The PDK used here is ASAP7 with modified .lib files: the timing, capacitance and power values were changed, while the .lef, .gds and wire RC files are unchanged. All results below are for the modified .lib, and differ from what the original PDK gives.

--- src/rtl/reg_op_sequencer_pkg.sv ---
// Shared opcode, state and width definitions for the register/ALU micro-sequencer.
package seq_pkg;

  localparam int DEF_DATA_W = 4;
  localparam int DEF_OC_W   = 3;
  localparam int DEF_CNT_W  = 2;

  localparam logic [3:0] OP_NOP = 4'd0;
  localparam logic [3:0] OP_CLR = 4'd1;
  localparam logic [3:0] OP_LDI = 4'd2;
  localparam logic [3:0] OP_INC = 4'd3;
  localparam logic [3:0] OP_DEC = 4'd4;
  localparam logic [3:0] OP_SHR = 4'd5;
  localparam logic [3:0] OP_SHL = 4'd6;
  localparam int         OP_ALU_BIT = 3;

  typedef enum logic [2:0] {
    S_IDLE,
    S_ISSUE,
    S_SHIFT,
    S_ALU_RD,
    S_ALU_WB,
    S_DONE
  } seq_state_t;

endpackage

--- src/rtl/reg_op_sequencer.sv ---
// Expands one handshaked command into register control pulses / ALU write-back,
// then signals completion with a done pulse carrying the register value.
module reg_op_sequencer
  import seq_pkg::*;
#(
  parameter int DATA_W = DEF_DATA_W,
  parameter int OC_W   = DEF_OC_W,
  parameter int CNT_W  = DEF_CNT_W
) (
  input  logic              clk,
  input  logic              rst,
  input  logic              cmd_valid,
  output logic              cmd_ready,
  input  logic [3:0]        cmd_op,
  input  logic [DATA_W-1:0] cmd_imm,
  input  logic [CNT_W-1:0]  cmd_cnt,
  input  logic              cmd_fill,
  input  logic [DATA_W-1:0] reg_out,
  input  logic [DATA_W-1:0] alu_f,
  output logic              reg_cl,
  output logic              reg_ld,
  output logic              reg_inc,
  output logic              reg_dec,
  output logic              reg_sr,
  output logic              reg_sl,
  output logic              reg_ir,
  output logic              reg_il,
  output logic [DATA_W-1:0] reg_in,
  output logic [OC_W-1:0]   alu_oc,
  output logic [DATA_W-1:0] alu_a,
  output logic [DATA_W-1:0] alu_b,
  output logic              done,
  output logic [DATA_W-1:0] result
);

  seq_state_t        state_q, state_d;
  logic [3:0]        op_q, op_d;
  logic [DATA_W-1:0] imm_q, imm_d;
  logic [CNT_W-1:0]  cnt_q, cnt_d;
  logic              fill_q, fill_d;
  logic [DATA_W-1:0] result_q, result_d;

  always_ff @(posedge clk) begin
    if (rst) begin
      state_q  <= S_IDLE;
      op_q     <= '0;
      imm_q    <= '0;
      cnt_q    <= '0;
      fill_q   <= 1'b0;
      result_q <= '0;
    end else begin
      state_q  <= state_d;
      op_q     <= op_d;
      imm_q    <= imm_d;
      cnt_q    <= cnt_d;
      fill_q   <= fill_d;
      result_q <= result_d;
    end
  end

  always_comb begin
    state_d   = state_q;
    op_d      = op_q;
    imm_d     = imm_q;
    cnt_d     = cnt_q;
    fill_d    = fill_q;
    result_d  = result_q;
    cmd_ready = 1'b0;
    reg_cl    = 1'b0;
    reg_ld    = 1'b0;
    reg_inc   = 1'b0;
    reg_dec   = 1'b0;
    reg_sr    = 1'b0;
    reg_sl    = 1'b0;
    reg_ir    = 1'b0;
    reg_il    = 1'b0;
    reg_in    = '0;
    alu_oc    = '0;
    alu_a     = '0;
    alu_b     = '0;
    done      = 1'b0;

    unique case (state_q)
      S_IDLE: begin
        cmd_ready = 1'b1;
        if (cmd_valid) begin
          op_d   = cmd_op;
          imm_d  = cmd_imm;
          cnt_d  = cmd_cnt;
          fill_d = cmd_fill;
          if (cmd_op[OP_ALU_BIT])                         state_d = S_ALU_RD;
          else if (cmd_op == OP_SHR || cmd_op == OP_SHL)  state_d = S_SHIFT;
          else                                            state_d = S_ISSUE;
        end
      end
      S_ISSUE: begin
        case (op_q)
          OP_CLR:  reg_cl  = 1'b1;
          OP_LDI: begin
            reg_ld = 1'b1;
            reg_in = imm_q;
          end
          OP_INC:  reg_inc = 1'b1;
          OP_DEC:  reg_dec = 1'b1;
          default: ;
        endcase
        state_d = S_DONE;
      end
      S_SHIFT: begin
        if (op_q == OP_SHR) begin
          reg_sr = 1'b1;
          reg_ir = fill_q;
        end else begin
          reg_sl = 1'b1;
          reg_il = fill_q;
        end
        if (cnt_q == '0) state_d = S_DONE;
        else             cnt_d   = cnt_q - CNT_W'(1);
      end
      S_ALU_RD, S_ALU_WB: begin
        alu_oc = op_q[OC_W-1:0];
        alu_a  = reg_out;
        alu_b  = imm_q;
        if (state_q == S_ALU_WB) begin
          reg_ld  = 1'b1;
          reg_in  = alu_f;
          state_d = S_DONE;
        end else begin
          state_d = S_ALU_WB;
        end
      end
      S_DONE: begin
        done     = 1'b1;
        result_d = reg_out;
        state_d  = S_IDLE;
      end
      default: state_d = S_IDLE;
    endcase
  end

  // The register has already absorbed the update when DONE is entered, so the
  // live value is forwarded during the done cycle and held from then on.
  assign result = (state_q == S_DONE) ? reg_out : result_q;

endmodule

--- config.mk ---
export PLATFORM = asap7
export DESIGN_NAME = reg_op_sequencer
export DESIGN_NICKNAME = d
export VERILOG_FILES = /design/src/rtl/reg_op_sequencer_pkg.sv /design/src/rtl/reg_op_sequencer.sv
export SDC_FILE = /design/constraint.sdc
export NUM_CORES = 1
export LEC_CHECK = 0
export CELL_PAD_IN_SITES_DETAIL_PLACEMENT = 0
export CELL_PAD_IN_SITES_GLOBAL_PLACEMENT = 1
export CORE_UTILIZATION = 49
export CORNER = TC
export DETAILED_ROUTE_END_ITERATION = 8
export DONT_BUFFER_PORTS = 1
export HOLD_SLACK_MARGIN = 5.0
export PLACE_DENSITY_LB_ADDON = 0.12
export SETUP_SLACK_MARGIN = 5.0
export SYNTH_ARGS = -nofsm -noshare
export SYNTH_HDL_FRONTEND = slang
export SYNTH_SLANG_ARGS = --single-unit
export TC_NLDM_LIB_FILES = /design/modified/asap7sc7p5t_AO_RVT_TT_nldm_211120.lib /design/modified/asap7sc7p5t_INVBUF_RVT_TT_nldm_220122.lib /design/modified/asap7sc7p5t_OA_RVT_TT_nldm_211120.lib /design/modified/asap7sc7p5t_SIMPLE_RVT_TT_nldm_211120.lib /design/modified/asap7sc7p5t_SEQ_RVT_TT_nldm_220123.lib
--- constraint.sdc ---
# times in ps, capacitances in fF
create_clock -name clk -period 320 [get_ports clk]
set_clock_uncertainty 15 [all_clocks]
set_input_delay 64 -clock clk [delete_from_list [all_inputs] [get_ports clk]]
set_output_delay 64 -clock clk [all_outputs]
set_load 5 [all_outputs]
--- asap7_excerpts/config.mk ---
# Some lines of asap7/config.mk
# A value set with ?= is a default, which the design's own settings replace.
export DONT_USE_CELLS          = *x1p*_ASAP7* *xp*_ASAP7*
export DONT_USE_CELLS          += SDF* ICG*
export IO_PLACER_H             ?= M4
export IO_PLACER_V             ?= M5
export PLACE_DENSITY ?= 0.60
export MIN_ROUTING_LAYER       ?= M2
export MIN_CLK_ROUTING_LAYER   ?= M4
export MAX_ROUTING_LAYER       ?= M7
--- asap7_excerpts/tech.lef ---
# Some lines of asap7/lef/asap7_tech_1x_201209.lef
LAYER M2
  TYPE ROUTING ;
  DIRECTION HORIZONTAL ;
  WIDTH 0.018 ;
  PITCH 0.045 0.036 ;
END M2
LAYER M3
  TYPE ROUTING ;
  DIRECTION VERTICAL ;
  PITCH 0.036 ;
  WIDTH 0.018 ;
END M3
LAYER M4
  TYPE ROUTING ;
  DIRECTION HORIZONTAL ;
  PITCH 0.048 ;
  WIDTH 0.024 ;
END M4
LAYER M5
  TYPE ROUTING ;
  DIRECTION VERTICAL ;
  PITCH 0.048 ;
  WIDTH 0.024 ;
END M5
LAYER M6
  TYPE ROUTING ;
  DIRECTION HORIZONTAL ;
  PITCH 0.064 ;
  WIDTH 0.032 ;
END M6
LAYER M7
  TYPE ROUTING ;
  DIRECTION VERTICAL ;
  PITCH 0.064 ;
  WIDTH 0.032 ;
  TYPE ROUTING ;
  DIRECTION VERTICAL ;
END M7
# Some lines of asap7/lef/asap7sc7p5t_28_R_1x_220121a.lef
SITE asap7sc7p5t
  CLASS CORE ;
  SIZE 0.054 BY 0.270 ;
END asap7sc7p5t
--- asap7_excerpts/setRC.tcl ---
# Some lines of asap7/setRC.tcl
# Resistance in kohm and capacitance in fF, per um of wire. Final timing uses extracted values instead.
set_layer_rc -layer M2 -resistance 4.62311E-02 -capacitance 1.84542E-01
set_layer_rc -layer M3 -resistance 3.63251E-02 -capacitance 1.53955E-01
set_layer_rc -layer M4 -resistance 2.03083E-02 -capacitance 1.89434E-01
set_layer_rc -layer M5 -resistance 1.93005E-02 -capacitance 1.71593E-01
set_layer_rc -layer M6 -resistance 1.18619E-02 -capacitance 1.76146E-01
set_layer_rc -layer M7 -resistance 1.25311E-02 -capacitance 1.47030E-01
set_wire_rc -signal -resistance 3.23151E-02 -capacitance 1.73323E-01
set_wire_rc -clock -resistance 5.13971E-02 -capacitance 1.44549E-01
--- asap7_excerpts/modified/cells.lib ---
/* modified .lib (not the original values) */
/* An excerpt, not the whole library; the values are the modified ones that the flow read. It holds,
   for a selection of cell families, the type with the most total area after synthesis of run 1. It
   also covers part of the worst setup path after synthesis of run 1. Some of that path's arcs have
   their delay table, with only the index points near the path's slews and loads. Further tables are
   examples, with their first few index points only. Units and nominal conditions, the same in each
   file, are given once. Other cells, attributes and tables are omitted. */
/* /design/modified/asap7sc7p5t_AO_RVT_TT_nldm_211120.lib (modified) */
library (asap7sc7p5t_AO_RVT_TT_nldm_211120) {
  delay_model : table_lookup;
  capacitive_load_unit (1,ff);
  leakage_power_unit : "1pW";
  time_unit : "1ps";
  voltage_unit : "1V";
  nom_voltage : 0.7;
  lu_table_template (delay_template_7x7_x1) {
    variable_1 : input_net_transition;
    variable_2 : total_output_net_capacitance;
  }
  cell (AO22x2_ASAP7_75t_R) {
    area : 0.1458;
    leakage_power () {
      value : 102.572;
    }
    pin (Y) {
      direction : output;
      function : "(A1 * A2) + (B1 * B2)";
      timing () {
        related_pin : "A1";
        timing_sense : positive_unate;
        timing_type : combinational;
        cell_rise (delay_template_7x7_x1) {
          index_1 ("5, 10, 20");
          index_2 ("1.44, 2.88");
          values ( \
            "15.9869, 18.7396", \
            "16.8442, 19.5944", \
            "18.5491, 21.2952" \
          );
        }
      }
    }
    pin (A1) {
      direction : input;
      capacitance : 0.571417;
      rise_capacitance : 0.571417;
      fall_capacitance : 0.570246;
    }
    pin (A2) {
      direction : input;
      capacitance : 0.625719;
      rise_capacitance : 0.61837;
      fall_capacitance : 0.625719;
    }
    pin (B1) {
      direction : input;
      capacitance : 0.611642;
      rise_capacitance : 0.611642;
      fall_capacitance : 0.602273;
    }
    pin (B2) {
      direction : input;
      capacitance : 0.655078;
      rise_capacitance : 0.655044;
      fall_capacitance : 0.655078;
    }
  }
}
/* /design/modified/asap7sc7p5t_INVBUF_RVT_TT_nldm_220122.lib (modified) */
library (asap7sc7p5t_INVBUF_RVT_TT_nldm_211120) {
  lu_table_template (delay_template_7x7_x1) {
    variable_1 : input_net_transition;
    variable_2 : total_output_net_capacitance;
  }
  cell (BUFx2_ASAP7_75t_R) {
    area : 0.0729;
    leakage_power () {
      value : 51.8419;
    }
    pin (Y) {
      direction : output;
      function : "A";
      timing () {
        related_pin : "A";
        timing_sense : positive_unate;
        timing_type : combinational;
        cell_rise (delay_template_7x7_x1) {
          index_1 ("5, 10");
          index_2 ("1.44, 2.88");
          values ( \
            "9.08372, 10.8622", \
            "10.0372, 11.7783" \
          );
        }
      }
    }
    pin (A) {
      direction : input;
      capacitance : 0.705248;
      rise_capacitance : 0.705248;
      fall_capacitance : 0.705184;
    }
  }
  cell (INVx1_ASAP7_75t_R) {
    area : 0.04374;
    leakage_power () {
      value : 39.9039;
    }
    pin (Y) {
      direction : output;
      function : "!A";
      timing () {
        related_pin : "A";
        timing_sense : negative_unate;
        timing_type : combinational;
        cell_rise (delay_template_7x7_x1) {
          index_1 ("40, 80");
          index_2 ("0.72, 1.44, 2.88");
          values ( \
            "11.2967, 14.903, 20.33", \
            "15.1803, 20.2488, 27.8933" \
          );
        }
      }
    }
    pin (A) {
      direction : input;
      capacitance : 0.712917;
      rise_capacitance : 0.712917;
      fall_capacitance : 0.712594;
    }
  }
}
/* /design/modified/asap7sc7p5t_OA_RVT_TT_nldm_211120.lib (modified) */
library (asap7sc7p5t_OA_RVT_TT_nldm_211120) {
  lu_table_template (delay_template_7x7_x1) {
    variable_1 : input_net_transition;
    variable_2 : total_output_net_capacitance;
  }
  power_lut_template (power_template_7x7_x1) {
    variable_1 : input_transition_time;
    variable_2 : total_output_net_capacitance;
  }
  cell (OA211x2_ASAP7_75t_R) {
    area : 0.11664;
    leakage_power () {
      value : 102.99;
    }
    pin (Y) {
      direction : output;
      function : "(A1 * B * C) + (A2 * B * C)";
      timing () {
        related_pin : "A1";
        timing_sense : positive_unate;
        timing_type : combinational;
        cell_rise (delay_template_7x7_x1) {
          index_1 ("5, 10, 20");
          index_2 ("1.44, 2.88, 5.76");
          values ( \
            "13.0246, 15.0974, 18.5582", \
            "13.7222, 15.7976, 19.2542", \
            "15.2546, 17.3224, 20.7689" \
          );
        }
      }
      internal_power () {
        related_pin : "C";
        when : "(!A1 * A2 * B)";
        rise_power (power_template_7x7_x1) {
          index_1 ("5, 10, 20");
          index_2 ("1.44, 2.88");
          values ( \
            "0.198872, 0.205404", \
            "0.196789, 0.203468", \
            "0.195305, 0.201472" \
          );
        }
      }
    }
    pin (A1) {
      direction : input;
      capacitance : 0.453926;
      rise_capacitance : 0.449304;
      fall_capacitance : 0.453926;
    }
    pin (A2) {
      direction : input;
      capacitance : 0.480724;
      rise_capacitance : 0.480485;
      fall_capacitance : 0.480724;
    }
    pin (B) {
      direction : input;
      capacitance : 0.366245;
      rise_capacitance : 0.366245;
      fall_capacitance : 0.360421;
    }
    pin (C) {
      direction : input;
      capacitance : 0.376142;
      rise_capacitance : 0.376142;
      fall_capacitance : 0.368146;
    }
  }
}
/* /design/modified/asap7sc7p5t_SIMPLE_RVT_TT_nldm_211120.lib (modified) */
library (asap7sc7p5t_SIMPLE_RVT_TT_nldm_211120) {
  lu_table_template (delay_template_7x7_x1) {
    variable_1 : input_net_transition;
    variable_2 : total_output_net_capacitance;
  }
  power_lut_template (power_template_7x7_x1) {
    variable_1 : input_transition_time;
    variable_2 : total_output_net_capacitance;
  }
  cell (AND2x2_ASAP7_75t_R) {
    area : 0.08748;
    leakage_power () {
      value : 104.85;
    }
    pin (Y) {
      direction : output;
      function : "(A * B)";
      internal_power () {
        related_pin : "B";
        rise_power (power_template_7x7_x1) {
          index_1 ("5, 10, 20");
          index_2 ("1.44, 2.88");
          values ( \
            "0.315175, 0.329443", \
            "0.309087, 0.323199", \
            "0.298121, 0.306311" \
          );
        }
      }
    }
    pin (A) {
      direction : input;
      capacitance : 0.570325;
      rise_capacitance : 0.570325;
      fall_capacitance : 0.554722;
    }
    pin (B) {
      direction : input;
      capacitance : 0.62106;
      rise_capacitance : 0.620709;
      fall_capacitance : 0.62106;
    }
  }
  cell (AND3x1_ASAP7_75t_R) {
    area : 0.08748;
    pin (Y) {
      direction : output;
      function : "(A * B * C)";
      timing () {
        related_pin : "A";
        timing_sense : positive_unate;
        timing_type : combinational;
        cell_rise (delay_template_7x7_x1) {
          index_1 ("5, 10, 20");
          index_2 ("0.72, 1.44, 2.88");
          values ( \
            "15.5513, 18.2368, 22.8295", \
            "16.4713, 19.1904, 23.7303", \
            "18.5062, 21.1471, 25.7318" \
          );
        }
      }
    }
    pin (A) {
      direction : input;
      capacitance : 0.695911;
      rise_capacitance : 0.69514;
      fall_capacitance : 0.695911;
    }
    pin (B) {
      direction : input;
      capacitance : 0.652558;
      rise_capacitance : 0.652558;
      fall_capacitance : 0.638499;
    }
    pin (C) {
      direction : input;
      capacitance : 0.651702;
      rise_capacitance : 0.651702;
      fall_capacitance : 0.636347;
    }
  }
  cell (MAJx2_ASAP7_75t_R) {
    area : 0.13122;
    leakage_power () {
      value : 84.5556;
    }
    pin (Y) {
      direction : output;
      function : "(A * B) + (A * C) + (B * C)";
      timing () {
        related_pin : "A";
        timing_sense : positive_unate;
        timing_type : combinational;
        cell_rise (delay_template_7x7_x1) {
          index_1 ("5, 10, 20");
          index_2 ("1.44, 2.88");
          values ( \
            "18.3175, 21.5678", \
            "19.5644, 22.8083", \
            "22.2986, 25.5298" \
          );
        }
      }
    }
    pin (A) {
      direction : input;
      capacitance : 0.645427;
      rise_capacitance : 0.645034;
      fall_capacitance : 0.645427;
    }
    pin (B) {
      direction : input;
      capacitance : 1.21793;
      rise_capacitance : 1.20827;
      fall_capacitance : 1.21793;
    }
    pin (C) {
      direction : input;
      capacitance : 1.03573;
      rise_capacitance : 1.03573;
      fall_capacitance : 1.03483;
    }
  }
  cell (NAND2x1_ASAP7_75t_R) {
    area : 0.08748;
    leakage_power () {
      value : 62.9525;
    }
    pin (Y) {
      direction : output;
      function : "(!A) + (!B)";
      timing () {
        related_pin : "A";
        timing_sense : negative_unate;
        timing_type : combinational;
        cell_rise (delay_template_7x7_x1) {
          index_1 ("5, 10");
          index_2 ("0.72, 1.44, 2.88");
          values ( \
            "5.49986, 7.07089, 10.1351", \
            "6.40902, 8.03162, 11.0856" \
          );
        }
      }
    }
    pin (A) {
      direction : input;
      capacitance : 1.109;
      rise_capacitance : 1.109;
      fall_capacitance : 1.06845;
    }
    pin (B) {
      direction : input;
      capacitance : 1.10917;
      rise_capacitance : 1.1075;
      fall_capacitance : 1.10917;
    }
  }
  cell (NOR2x1_ASAP7_75t_R) {
    area : 0.08748;
    leakage_power () {
      value : 45.1345;
    }
    pin (Y) {
      direction : output;
      function : "(!A * !B)";
      timing () {
        related_pin : "A";
        timing_sense : negative_unate;
        timing_type : combinational;
        cell_rise (delay_template_7x7_x1) {
          index_1 ("5, 10, 20");
          index_2 ("0.72, 1.44");
          values ( \
            "5.69764, 7.42002", \
            "6.6207, 8.35668", \
            "8.08626, 10.018" \
          );
        }
      }
    }
    pin (A) {
      direction : input;
      capacitance : 1.02139;
      rise_capacitance : 0.983018;
      fall_capacitance : 1.02139;
    }
    pin (B) {
      direction : input;
      capacitance : 1.03752;
      rise_capacitance : 1.03752;
      fall_capacitance : 1.035;
    }
  }
  cell (OR2x2_ASAP7_75t_R) {
    area : 0.08748;
    leakage_power () {
      value : 115.643;
    }
    pin (Y) {
      direction : output;
      function : "(A) + (B)";
      timing () {
        related_pin : "A";
        timing_sense : positive_unate;
        timing_type : combinational;
        cell_rise (delay_template_7x7_x1) {
          index_1 ("10, 20");
          index_2 ("1.44, 2.88, 5.76");
          values ( \
            "18.8344, 21.9846, 27.596", \
            "21.9639, 25.0734, 30.6825" \
          );
        }
      }
    }
    pin (A) {
      direction : input;
      capacitance : 0.50165;
      rise_capacitance : 0.490503;
      fall_capacitance : 0.50165;
    }
    pin (B) {
      direction : input;
      capacitance : 0.515556;
      rise_capacitance : 0.515556;
      fall_capacitance : 0.514363;
    }
  }
  cell (XOR2x2_ASAP7_75t_R) {
    area : 0.16038;
    leakage_power () {
      value : 134.005;
    }
    pin (Y) {
      direction : output;
      function : "(A * !B) + (!A * B)";
      timing () {
        related_pin : "A";
        timing_sense : positive_unate;
        timing_type : combinational;
        when : "!B";
        cell_rise (delay_template_7x7_x1) {
          index_1 ("5, 10");
          index_2 ("1.44, 2.88");
          values ( \
            "16.5741, 19.385", \
            "17.442, 20.251" \
          );
        }
      }
    }
    pin (A) {
      direction : input;
      capacitance : 1.2155;
      rise_capacitance : 1.10767;
      fall_capacitance : 1.2155;
    }
    pin (B) {
      direction : input;
      capacitance : 1.28308;
      rise_capacitance : 1.28308;
      fall_capacitance : 1.27292;
    }
  }
}
/* /design/modified/asap7sc7p5t_SEQ_RVT_TT_nldm_220123.lib (modified) */
library (asap7sc7p5t_SEQ_RVT_TT_nldm_220123) {
  lu_table_template (delay_template_7x7) {
    variable_1 : input_net_transition;
    variable_2 : total_output_net_capacitance;
  }
  power_lut_template (passive_power_template_7x1) {
    variable_1 : input_transition_time;
  }
  cell (DFFHQNx1_ASAP7_75t_R) {
    area : 0.2916;
    leakage_power () {
      value : 179.195;
    }
    pin (QN) {
      direction : output;
      function : "IQN";
      timing () {
        related_pin : "CLK";
        timing_sense : non_unate;
        timing_type : rising_edge;
        cell_fall (delay_template_7x7) {
          index_1 ("5, 10");
          index_2 ("5.76, 11.52");
          values ( \
            "57.8107, 74.5223", \
            "59.2189, 75.9264" \
          );
        }
      }
    }
    pin (CLK) {
      direction : input;
      capacitance : 0.488978;
      rise_capacitance : 0.488701;
      fall_capacitance : 0.488978;
      internal_power () {
        when : "(!D * !QN)";
        fall_power (passive_power_template_7x1) {
          index_1 ("5, 10, 20");
          values ( \
            "0.694343, 0.69019, 0.683052" \
          );
        }
      }
    }
    pin (D) {
      direction : input;
      capacitance : 0.575587;
      rise_capacitance : 0.575587;
      fall_capacitance : 0.572377;
    }
    ff (IQN,IQNN) {
      clocked_on : "CLK";
      next_state : "!D";
    }
  }
}
The following results are with the modified .lib, not the original.
# Cells and area after synthesis of run 1, for the excerpt's cell types
# cell n total_area_um2
set synth_cell_usage {}
lappend synth_cell_usage {DFFHQNx1 18 5.249}
lappend synth_cell_usage {AND2x2 18 1.575}
lappend synth_cell_usage {OA211x2 10 1.166}
lappend synth_cell_usage {OR2x2 13 1.137}
lappend synth_cell_usage {BUFx2 11 0.802}
lappend synth_cell_usage {AND3x1 8 0.700}
lappend synth_cell_usage {NOR2x1 8 0.700}
lappend synth_cell_usage {INVx1 15 0.656}
lappend synth_cell_usage {AO22x2 4 0.583}
lappend synth_cell_usage {NAND2x1 5 0.437}
lappend synth_cell_usage {XOR2x2 1 0.160}
lappend synth_cell_usage {MAJx2 1 0.131}
lappend synth_cell_usage {{types not in the excerpt (16)} 31 3.397}
lappend synth_cell_usage {total 143 16.694}

# Cell delays on the worst setup path before layout of run 1
# No wires, ideal clock.
dict set report synth_launch {
  path_kind {flip-flop to output port}
  launch_clk_at_ps 0.0
}
# cell arc edges input_transition_ps load_fF cell_delay_ps t_out_ps
set synth_arcs {}
lappend synth_arcs {DFFHQNx1 {CLK -> QN} {rise -> fall} 0.0 6.07 57.3 57.3}
lappend synth_arcs {INVx1 {A -> Y} {fall -> rise} 44.6 1.39 15.3 72.5}
lappend synth_arcs {AND3x1 {A -> Y} {rise -> rise} 17.4 2.35 23.5 96.1}
lappend synth_arcs {AND5x2 {E -> Y} {rise -> rise} 19.2 2.96 32.8 128.9}
lappend synth_arcs {OR2x2 {A -> Y} {rise -> rise} 16.6 5.00 28.2 157.0}
dict set report synth_path_end {
  arrival_ps 157.0
  t_required_ps 241.0
  setup_slack_ps 84.0
}

The following results are with the modified .lib, not the original.
==> results of run 1 <==
==> cell families after synthesis <==
group                      share of synthesized area, %
and+or+nand+nor                                   34.50
adders and majority gates                        0.7860
xor gates and xnor gates                         0.9607
DFF                                               31.44
buffers and inverters                             12.66
AOI/OAI and AO/OA                                 19.65
==> layout make-up <==
class                      count  area, um^2
multi-input combinational     92       9.331
inverter                      18      0.8456
fill                         190       15.72
timing repair buffer           2      0.1750
clock buffer                   3      0.2187
sequential                    18       5.249
tap                           42       1.225
==> final timing paths <==
kind,slack (ps),end
min reg2reg,33,result_q[1]
min,18,cnt_q[0]
max,32,alu_a[3]
max reg2reg,137,cnt_q[0]
==> registers in the layout, summed over array words and instances, names as in the netlist <==
register  flops
result_q      4
fill_q        1
imm_q         4
cnt_q         2
op_q          4
state_q       3
==> cell usage in the layout (no fill, tap or decap), drive strengths merged <==
cell    count
OR3         3
BUF         5
NOR2        8
AND4        1
AO221       2
AOI21       2
AND3        9
OR4         2
AND5        2
OR2        14
AND2       18
AO22        4
DFFHQN     18
OA21        7
AO32        1
AO21        2
NAND2       5
XOR2        1
OA211      10
INV        18
MAJ         1
==> per-stage QoR <==
| step | util, % | hold slack [ps] | power (mW) |
|---|---|---|---|
| 3_3_place_gp | 51.36 | 32.89 | 0.2204 |
| 5_1_grt | 52.02 | 15.22 | 0.2588 |
| 2_1_floorplan | - | 31.76 | 0.2260 |
| 6_report | 52.02 | 17.81 | 0.2515 |
| 3_5_place_dp | 51.36 | 32.77 | 0.2211 |
| 4_1_cts | 52.02 | 17.27 | 0.2526 |
==> routing by layer <==
layer  vias up  wire length (um)  track usage (%)
M7           -                 0                0
M6           0                 0                0
M5           0                35            4.827
M4          31                41            3.958
M3          79               127            11.49
M2         575               118            13.05
M1         449                 -                -
==> worst reg2reg max path, stage delays in order (launching register included) <==
cell and delay [ps]:
DFFHQNx1 66, AND3x2 40, NAND2x1 18, AO221x1 26
AOI21x1 8
==> where the power goes <==
group          switching (mW)  internal (mW)  leakage [nW]
sequential             0.0102         0.0997          3.15
combinational          0.0515         0.0571          7.20
clock                  0.0202         0.0128        0.0778
total                  0.0819          0.170          10.4
==> impl_metrics.py, run 1 <==
metrics = {
    "outcome": {
        "status": "completed",
    },
    "floorplanning": {
        "num_rows": 21,
        "coreArea_um2": 32.76,
        "die_height_um": 7.836,
        "die_w_um": 7.836,
        "initial_core_util_pct": 50.96,
        "boundaryPins": 51,
        "die_area_um2": 61.40,
    },
    "critical_path": {
        "timing.critical_path.buf_inv": 1,
        "crit_start": "state_q[2]",
        "cp-end-kind": "output port",
        "cp_data_arrival_time_ps": 209,
        "ff2ff_path_depth": 4,
        "critPathKind": "flop to output port",
        "critPathTopFamily": "flip-flops",
        "worstPathRequired_ps": 241,
        "cp-start-kind": "flop",
        "critical_path_depth": 4,
        "worstPathCellList": "INVx2 > AND3x1 > AO21x1 > AND2x2",
        "cp_slowest_cell": "DFFHQNx1",
        "cpPeakStageDelay_ps": 64,
        "path_max_fanout": 11,
        "r2r-start": "state_q[0]",
    },
    "drt": {
        "drtPass1Iterations": 4,
        "wl_um": 323,
        "drtAntennaViolNets": 0,
        "via_count": 1134,
        "drt-initial-drc-count": 13,
        "wire_per_inst_um": 1.846,
        "avgViaCountPerCell": 6.480,
        "drc": 0,
    },
    "synth": {
        "yosysTopAreaCell": "DFFHQNx1",
        "yosysSeqAreaShare_pct": 31.44,
        "synth_seq_cells": 18,
        "synth_top_area_share_pct": 31.44,
        "synthFlopType": "DFFHQNx1",
        "synth_area_um2": 16.69,
        "netlist_top_cells_count": "18 x AND2x2, 18 x DFFHQNx1, 15 x INVx1, 13 x OR2x2, 11 x BUFx2",
        "synth_warnings": 1,
        "yosys.cell_types.count": 28,
        "yosys-top-cells-area": "DFFHQNx1 31%, AND2x2 9.4%, OA211x2 7.0%",
        "synth.net_count": 165,
        "async_flop_share_pct": 0,
        "syn_inst": 143,
        "syn_avg_cell_area_um2": 0.1167,
    },
    "clock_network": {
        "cts_root_buf": "BUFx2",
        "post_cts_resize_count": 0,
        "cts_max_path_buffers": 2,
        "cts_buffers": 3,
        "htree_levels": 1,
        "cts_tree": "done",
        "clk_pin_slew_worst_paths_ps": 16,
        "clock-sinks": 18,
        "cts_hold_buf": 0,
        "cts_setup_buffers": 0,
        "clk_latency_ps": 23,
    },
    "finish": {
        "finalNetCount": 157,
        "syn_to_final_growth_pct": 2.097,
        "antenna_cells": 0,
        "instances_no_fill": 175,
        "final_area_um2": 17.04,
        "drive_above_1_share_pct": 49.62,
    },
    "grt": {
        "grt.overflow.total": 0,
        "grt_usage_pct": 6.652,
        "grt_pass1_wl_um": 502,
        "grt_pass1_vias": 1171,
        "grt_max_degree": 19,
    },
    "timing": {
        "fin_crit_ps": 288.1,
        "setup_viol": 0,
        "rsz0062_at_grt": "false",
        "slew_headroom_pct": 74.54,
        "tns_ps": 0,
        "post-route-period-util_pct": 90.04,
        "fmax_mhz": 3471,
        "hold_viol_final": 0,
        "drv_slew": 0,
        "tightestPinTransition_ps": 81.49,
        "setup_slack_ps": 31.86,
    },
    "power_and_ir_drop": {
        "ir_drop_uv": 7535,
        "leakagePower_nw": 10.43,
        "power.density_nw_per_um2": 14750,
    },
    "place": {
        "io_buffers": 0,
        "gp_congestion": 0.5290,
        "placed_cells_incl_taps": 172,
        "dp_slack_ps": 61.10,
        "dpl_cell_area_um2": 16.83,
        "dp_hpwl_um": 245.7,
    },
    "hold_path": {
        "worstHoldStart": "rst",
        "min_delay_path_depth": 1,
        "hp-class": "input pin to flop",
    },
    "flow_run": {
        "cap_violations": 0,
    },
}
Power figures use the tool's default switching activity.
==> run 2: changes to the inputs <==
PLACE_DENSITY_LB_ADDON = 0.1   (was 0.12)
The following results are with the modified .lib, not the original.
==> impl_metrics.py, run 2 (synthesized netlist as in run 1, its figures left out) <==
metrics = {
    "outcome": {
        "status": "completed",
    },
    "finish": {
        "drive_above_1_share_pct": 49.62,
        "nFillCells": 184,
        "multi_input_area_um2": 9.331,
        "top_regs": "imm_q x4, op_q x4, result_q x4",
        "fin_util_pct": 52.02,
        "finalNetCount": 157,
        "syn_to_final_growth_pct": 2.097,
        "final-seq-area_um2": 5.249,
        "mostFrequentLayoutCells": "18 x AND2x2, 18 x DFFHQNx1, 15 x INVx1",
        "antenna_cells": 0,
        "final_area_um2": 17.04,
    },
    "hold_path": {
        "worstHoldStart": "rst",
        "min_delay_path_depth": 1,
        "hp-class": "input pin to flop",
        "holdPathEnd": "cnt_q[0]",
    },
    "timing": {
        "setup_viol": 0,
        "tightestPinTransition_ps": 77.07,
        "tns_ps": 0,
        "setup_slack_ps": 33.08,
        "drv_slew": 0,
        "rsz0062_at_grt": "false",
        "fin_crit_ps": 286.9,
        "slew_headroom_pct": 75.92,
        "fmax_mhz": 3485,
        "hold_viol_final": 0,
        "post-route-period-util_pct": 89.66,
    },
    "drt": {
        "via_count": 1148,
        "drtAntennaViolNets": 0,
        "wl_um": 323,
        "drc": 0,
        "drt-initial-drc-count": 13,
        "avgViaCountPerCell": 6.560,
        "wire_per_inst_um": 1.846,
        "drtPass1Iterations": 4,
    },
    "power_and_ir_drop": {
        "pwr-share-seq_pct": 43.7,
        "leakagePower_nw": 10.43,
        "switching_share_pct": 32.65,
        "power_frac_clock_pct": 13.5,
        "power.density_nw_per_um2": 14760,
        "p_switching_mw": 0.08216,
        "combPwrFrac_pct": 42.8,
        "internal_power_mw": 0.1695,
        "ir_drop_uv": 6455,
    },
    "clock_network": {
        "cts_tree": "done",
        "cts_root_buf": "BUFx2",
        "post_cts_resize_count": 0,
        "clk_pin_slew_worst_paths_ps": 17,
        "clock-sinks": 18,
        "cts_max_path_buffers": 2,
        "htree_levels": 1,
        "cts_buffers": 3,
        "clk_latency_ps": 24,
        "cts_hold_buf": 0,
        "cts_setup_buffers": 0,
    },
    "critical_path": {
        "cp-start-kind": "flop",
        "worstPathRequired_ps": 241,
        "r2r-end": "op_q[1]",
        "regToRegSetupSlack_ps": 135,
        "path_max_fanout": 11,
        "critPathKind": "flop to output port",
        "ff2ff_path_depth": 4,
        "cp_data_arrival_time_ps": 208,
        "cp-end-kind": "output port",
        "r2r-start": "state_q[1]",
    },
    "floorplanning": {
        "die_area_um2": 61.40,
        "die_w_um": 7.836,
        "num_rows": 21,
        "boundaryPins": 51,
        "die_height_um": 7.836,
        "coreArea_um2": 32.76,
        "initial_core_util_pct": 50.96,
    },
    "grt": {
        "grt.overflow.total": 0,
        "grt_usage_pct": 6.775,
        "grt_pass1_vias": 1192,
        "grt_max_degree": 19,
        "grt_pass1_wl_um": 518,
    },
    "place": {
        "dp_hpwl_um": 248.9,
        "io_buffers": 0,
        "dp_slack_ps": 61.85,
        "gp_congestion": 0.5196,
        "dpl_cell_area_um2": 16.83,
    },
    "flow_run": {
        "cap_violations": 0,
    },
}
[run 2: metal layers]
metal,global-route usage [%],wire length (um),vias to the layer above
M1,-,-,449
M2,13.13,118,586
M3,12.93,143,79
M4,2.986,30,34
M5,4.539,31,0
M6,0,0,0
M7,0,0,-
[run 2: worst max-delay path: stages (launching register included)]
cell and delay, ps:
DFFHQNx1 63, INVx2 18, AND3x1 32, AO21x1 38, AND2x2 29
[run 2: metrics by stage]
step | hold WS, ps | power [mW] | cells
after floorplan | 31.76 | 0.2260 | 143
after global placement | 32.93 | 0.2204 | 172
after detailed placement | 32.74 | 0.2210 | 172
after CTS | 17.01 | 0.2533 | 175
after global routing | 15.61 | 0.2592 | 175
final | 16.92 | 0.2516 | 175
[run 2: power by group through the flow]
stage          registers [mW]  logic [mW]  clock network, mW
2_1_floorplan           0.112       0.114                  0
3_3_place_gp            0.113       0.108                  0
3_5_place_dp            0.113       0.108                  0
4_1_cts                 0.110       0.109             0.0346
5_1_grt                 0.111       0.112             0.0365
6_report                0.110       0.108             0.0339
[run 2: final cells by class]
class / instances / share of cell area, %
clock buffers: 3 / 1.283
inverters: 18 / 4.962
multi-input cells: 92 / 54.75
flip-flops and latches: 18 / 30.80
well taps: 42 / 7.186
repair buffers: 2 / 1.027
[run 2: worst max path at each step]
stage	endpoint	slack, ps	start
6_report	alu_oc[2]	33	state_q[2]
3_5_place_dp	alu_oc[0]	62	state_q[2]
4_1_cts	alu_oc[0]	33	state_q[2]
2_1_floorplan	reg_ld	84	state_q[0]
5_1_grt	alu_a[1]	24	state_q[2]
3_3_place_gp	alu_b[2]	66	state_q[2]
==> run 3: changes to the inputs <==
CORE_UTILIZATION = 41   (was 49)
CTS_BUF_LIST = BUFx16f_ASAP7_75t_R   (was default)
clock period = 250 ps   (was 320 ps; I/O delays follow)
The following results are with the modified .lib, not the original.
==> impl_metrics.py, run 3 (synthesized netlist as in run 1, its figures left out) <==
metrics = {
    "drt": {
        "avgViaCountPerCell": 6.320,
        "drc": 0,
        "m4_length_um": 39,
        "wire_per_inst_um": 1.840,
        "m3WireLength_um": 131,
        "via_count": 1144,
        "drt-initial-drc-count": 17,
        "drt-m2-wl_um": 127,
        "wl_um": 333,
        "drtPass1Iterations": 2,
        "drtAntennaViolNets": 0,
    },
    "clock_network": {
        "cts_buffers": 3,
        "htree_levels": 1,
        "cts_root_buf": "BUFx16f",
        "clock-sinks": 18,
        "clk_latency_ps": 20,
        "clk_pin_slew_worst_paths_ps": 5,
        "cts_max_path_buffers": 2,
        "cts_tree": "done",
        "cts_setup_buffers": 0,
    },
    "finish": {
        "finalNetCount": 159,
        "mostFrequentLayoutCells": "18 x AND2x2, 18 x DFFHQNx1, 15 x INVx1",
        "antenna_cells": 0,
        "drive_above_1_share_pct": 51.11,
        "nFillCells": 214,
        "fin_util_pct": 46.12,
        "syn_to_final_growth_pct": 8.385,
        "top_regs": "imm_q x4, op_q x4, result_q x4",
    },
    "timing": {
        "hold_viol_final": 0,
        "tightestPinTransition_ps": 82.22,
        "drv_slew": 0,
        "setup_viol": 0,
        "slew_headroom_pct": 74.31,
        "fin_crit_ps": 237.1,
        "rsz0062_at_grt": "false",
        "hold_ws_ps": 9.403,
        "tns_ps": 0,
        "post-route-period-util_pct": 94.83,
        "fmax_mhz": 4218,
    },
    "place": {
        "io_buffers": 0,
        "dp_hpwl_um": 256,
        "gp_congestion": 0.5332,
    },
    "critical_path": {
        "cp_slowest_cell": "DFFHQNx1",
        "cp-start-kind": "flop",
        "cp_data_arrival_time_ps": 172,
        "critPathTopFamily": "simple AND/OR/NAND/NOR gates",
        "cpPeakStageDelay_ps": 51,
        "critPathKind": "flop to output port",
        "path_max_fanout": 4,
        "worstPathCellList": "INVx1 > OR4x1 > OR3x1 > INVx2",
        "worstPathRequired_ps": 185,
        "timing.critical_path.buf_inv": 2,
        "cp-end-kind": "output port",
    },
    "power_and_ir_drop": {
        "power_frac_clock_pct": 33.6,
        "leakagePower_nw": 11.06,
        "ir_drop_uv": 7302,
        "combPwrFrac_pct": 34.0,
        "p_switching_mw": 0.1162,
        "pwr-share-seq_pct": 32.4,
        "switching_share_pct": 27.01,
        "internal_power_mw": 0.3140,
        "power.density_nw_per_um2": 23780,
    },
    "floorplanning": {
        "initial_core_util_pct": 42.55,
        "coreArea_um2": 39.23,
        "die_area_um2": 70.24,
        "boundaryPins": 51,
        "die_w_um": 8.381,
        "num_rows": 23,
        "die_height_um": 8.381,
    },
    "grt": {
        "grt_usage_pct": 6.032,
        "grt_pass1_wl_um": 506,
        "grt_max_degree": 19,
        "grt.overflow.total": 0,
        "grt_pass1_vias": 1102,
    },
    "flow_run": {
        "cap_violations": 0,
    },
    "hold_path": {
        "hp-class": "input pin to flop",
    },
    "outcome": {
        "status": "completed",
    },
}
## run 3: cell types whose count changed in the layout (fill, tap and decap cells not counted)
cell and change:
AO21x1 -1, BUFx16f +3, BUFx3 +2, BUFx2 -3, AO21x2 +1
## run 3: worst paths after layout
| check | endpoint | cells past startpoint | start | slack [ps] |
|---|---|---|---|---|
| max reg2reg | cnt_q[0] | 5 | state_q[1] | 70 |
| min reg2reg | result_q[2] | 2 | result_q[2] | 33 |
| max | reg_ir | 4 | op_q[3] | 13 |
| min | cnt_q[0] | 1 | rst | 9 |
## run 3: final cells by class
type	instances	area [um^2]	share of cell area, %
clock buffers	3	0.9623	5.318
flip-flops and latches	18	5.249	29.01
inverters	18	0.8456	4.674
multi-input cells	92	9.346	51.65
repair buffers	4	0.3499	1.934
well taps	46	1.341	7.413
## run 3: through the flow
stage	cells	cell area, um^2	power, mW	worst slack, ps
floorplan	143	16.69	0.2893	27.97
finish	181	18.09	0.4302	12.92
detailed placement	178	17.12	0.2869	26.26
global placement	178	17.12	0.2865	29.72
CTS	181	18.09	0.4321	11.21
global route	181	18.09	0.4406	6.683
## run 3: power groups by stage
stage / combinational [mW] / clock (mW) / sequential (mW)
floorplan: 0.146 / 0 / 0.143
global placement: 0.146 / 0 / 0.141
detailed placement: 0.146 / 0 / 0.141
CTS: 0.147 / 0.146 / 0.139
global route: 0.151 / 0.149 / 0.140
finish: 0.146 / 0.145 / 0.139
## run 3: worst reg2reg max path, delay by kind of cell, from the launching register on
kind | cells | stage delay (ps)
compound gates | 2 | 34
buf+inv | 1 | 18
flops | 1 | 50
simple gates | 2 | 50
## run 3: what timing repair did
item	4_1_cts	5_1_grt
hold buffers	0	0
endpoints found under the hold margin	0	0
setup endpoints to repair	11	0
gates resized for setup	1	0
## run 3: routing by layer
layer	share of wire, %	GRT usage [%]
M5	9.9	4.474
M3	39	10.11
M4	12	3.661
M7	0	0
M6	0	0
M2	38	12.02
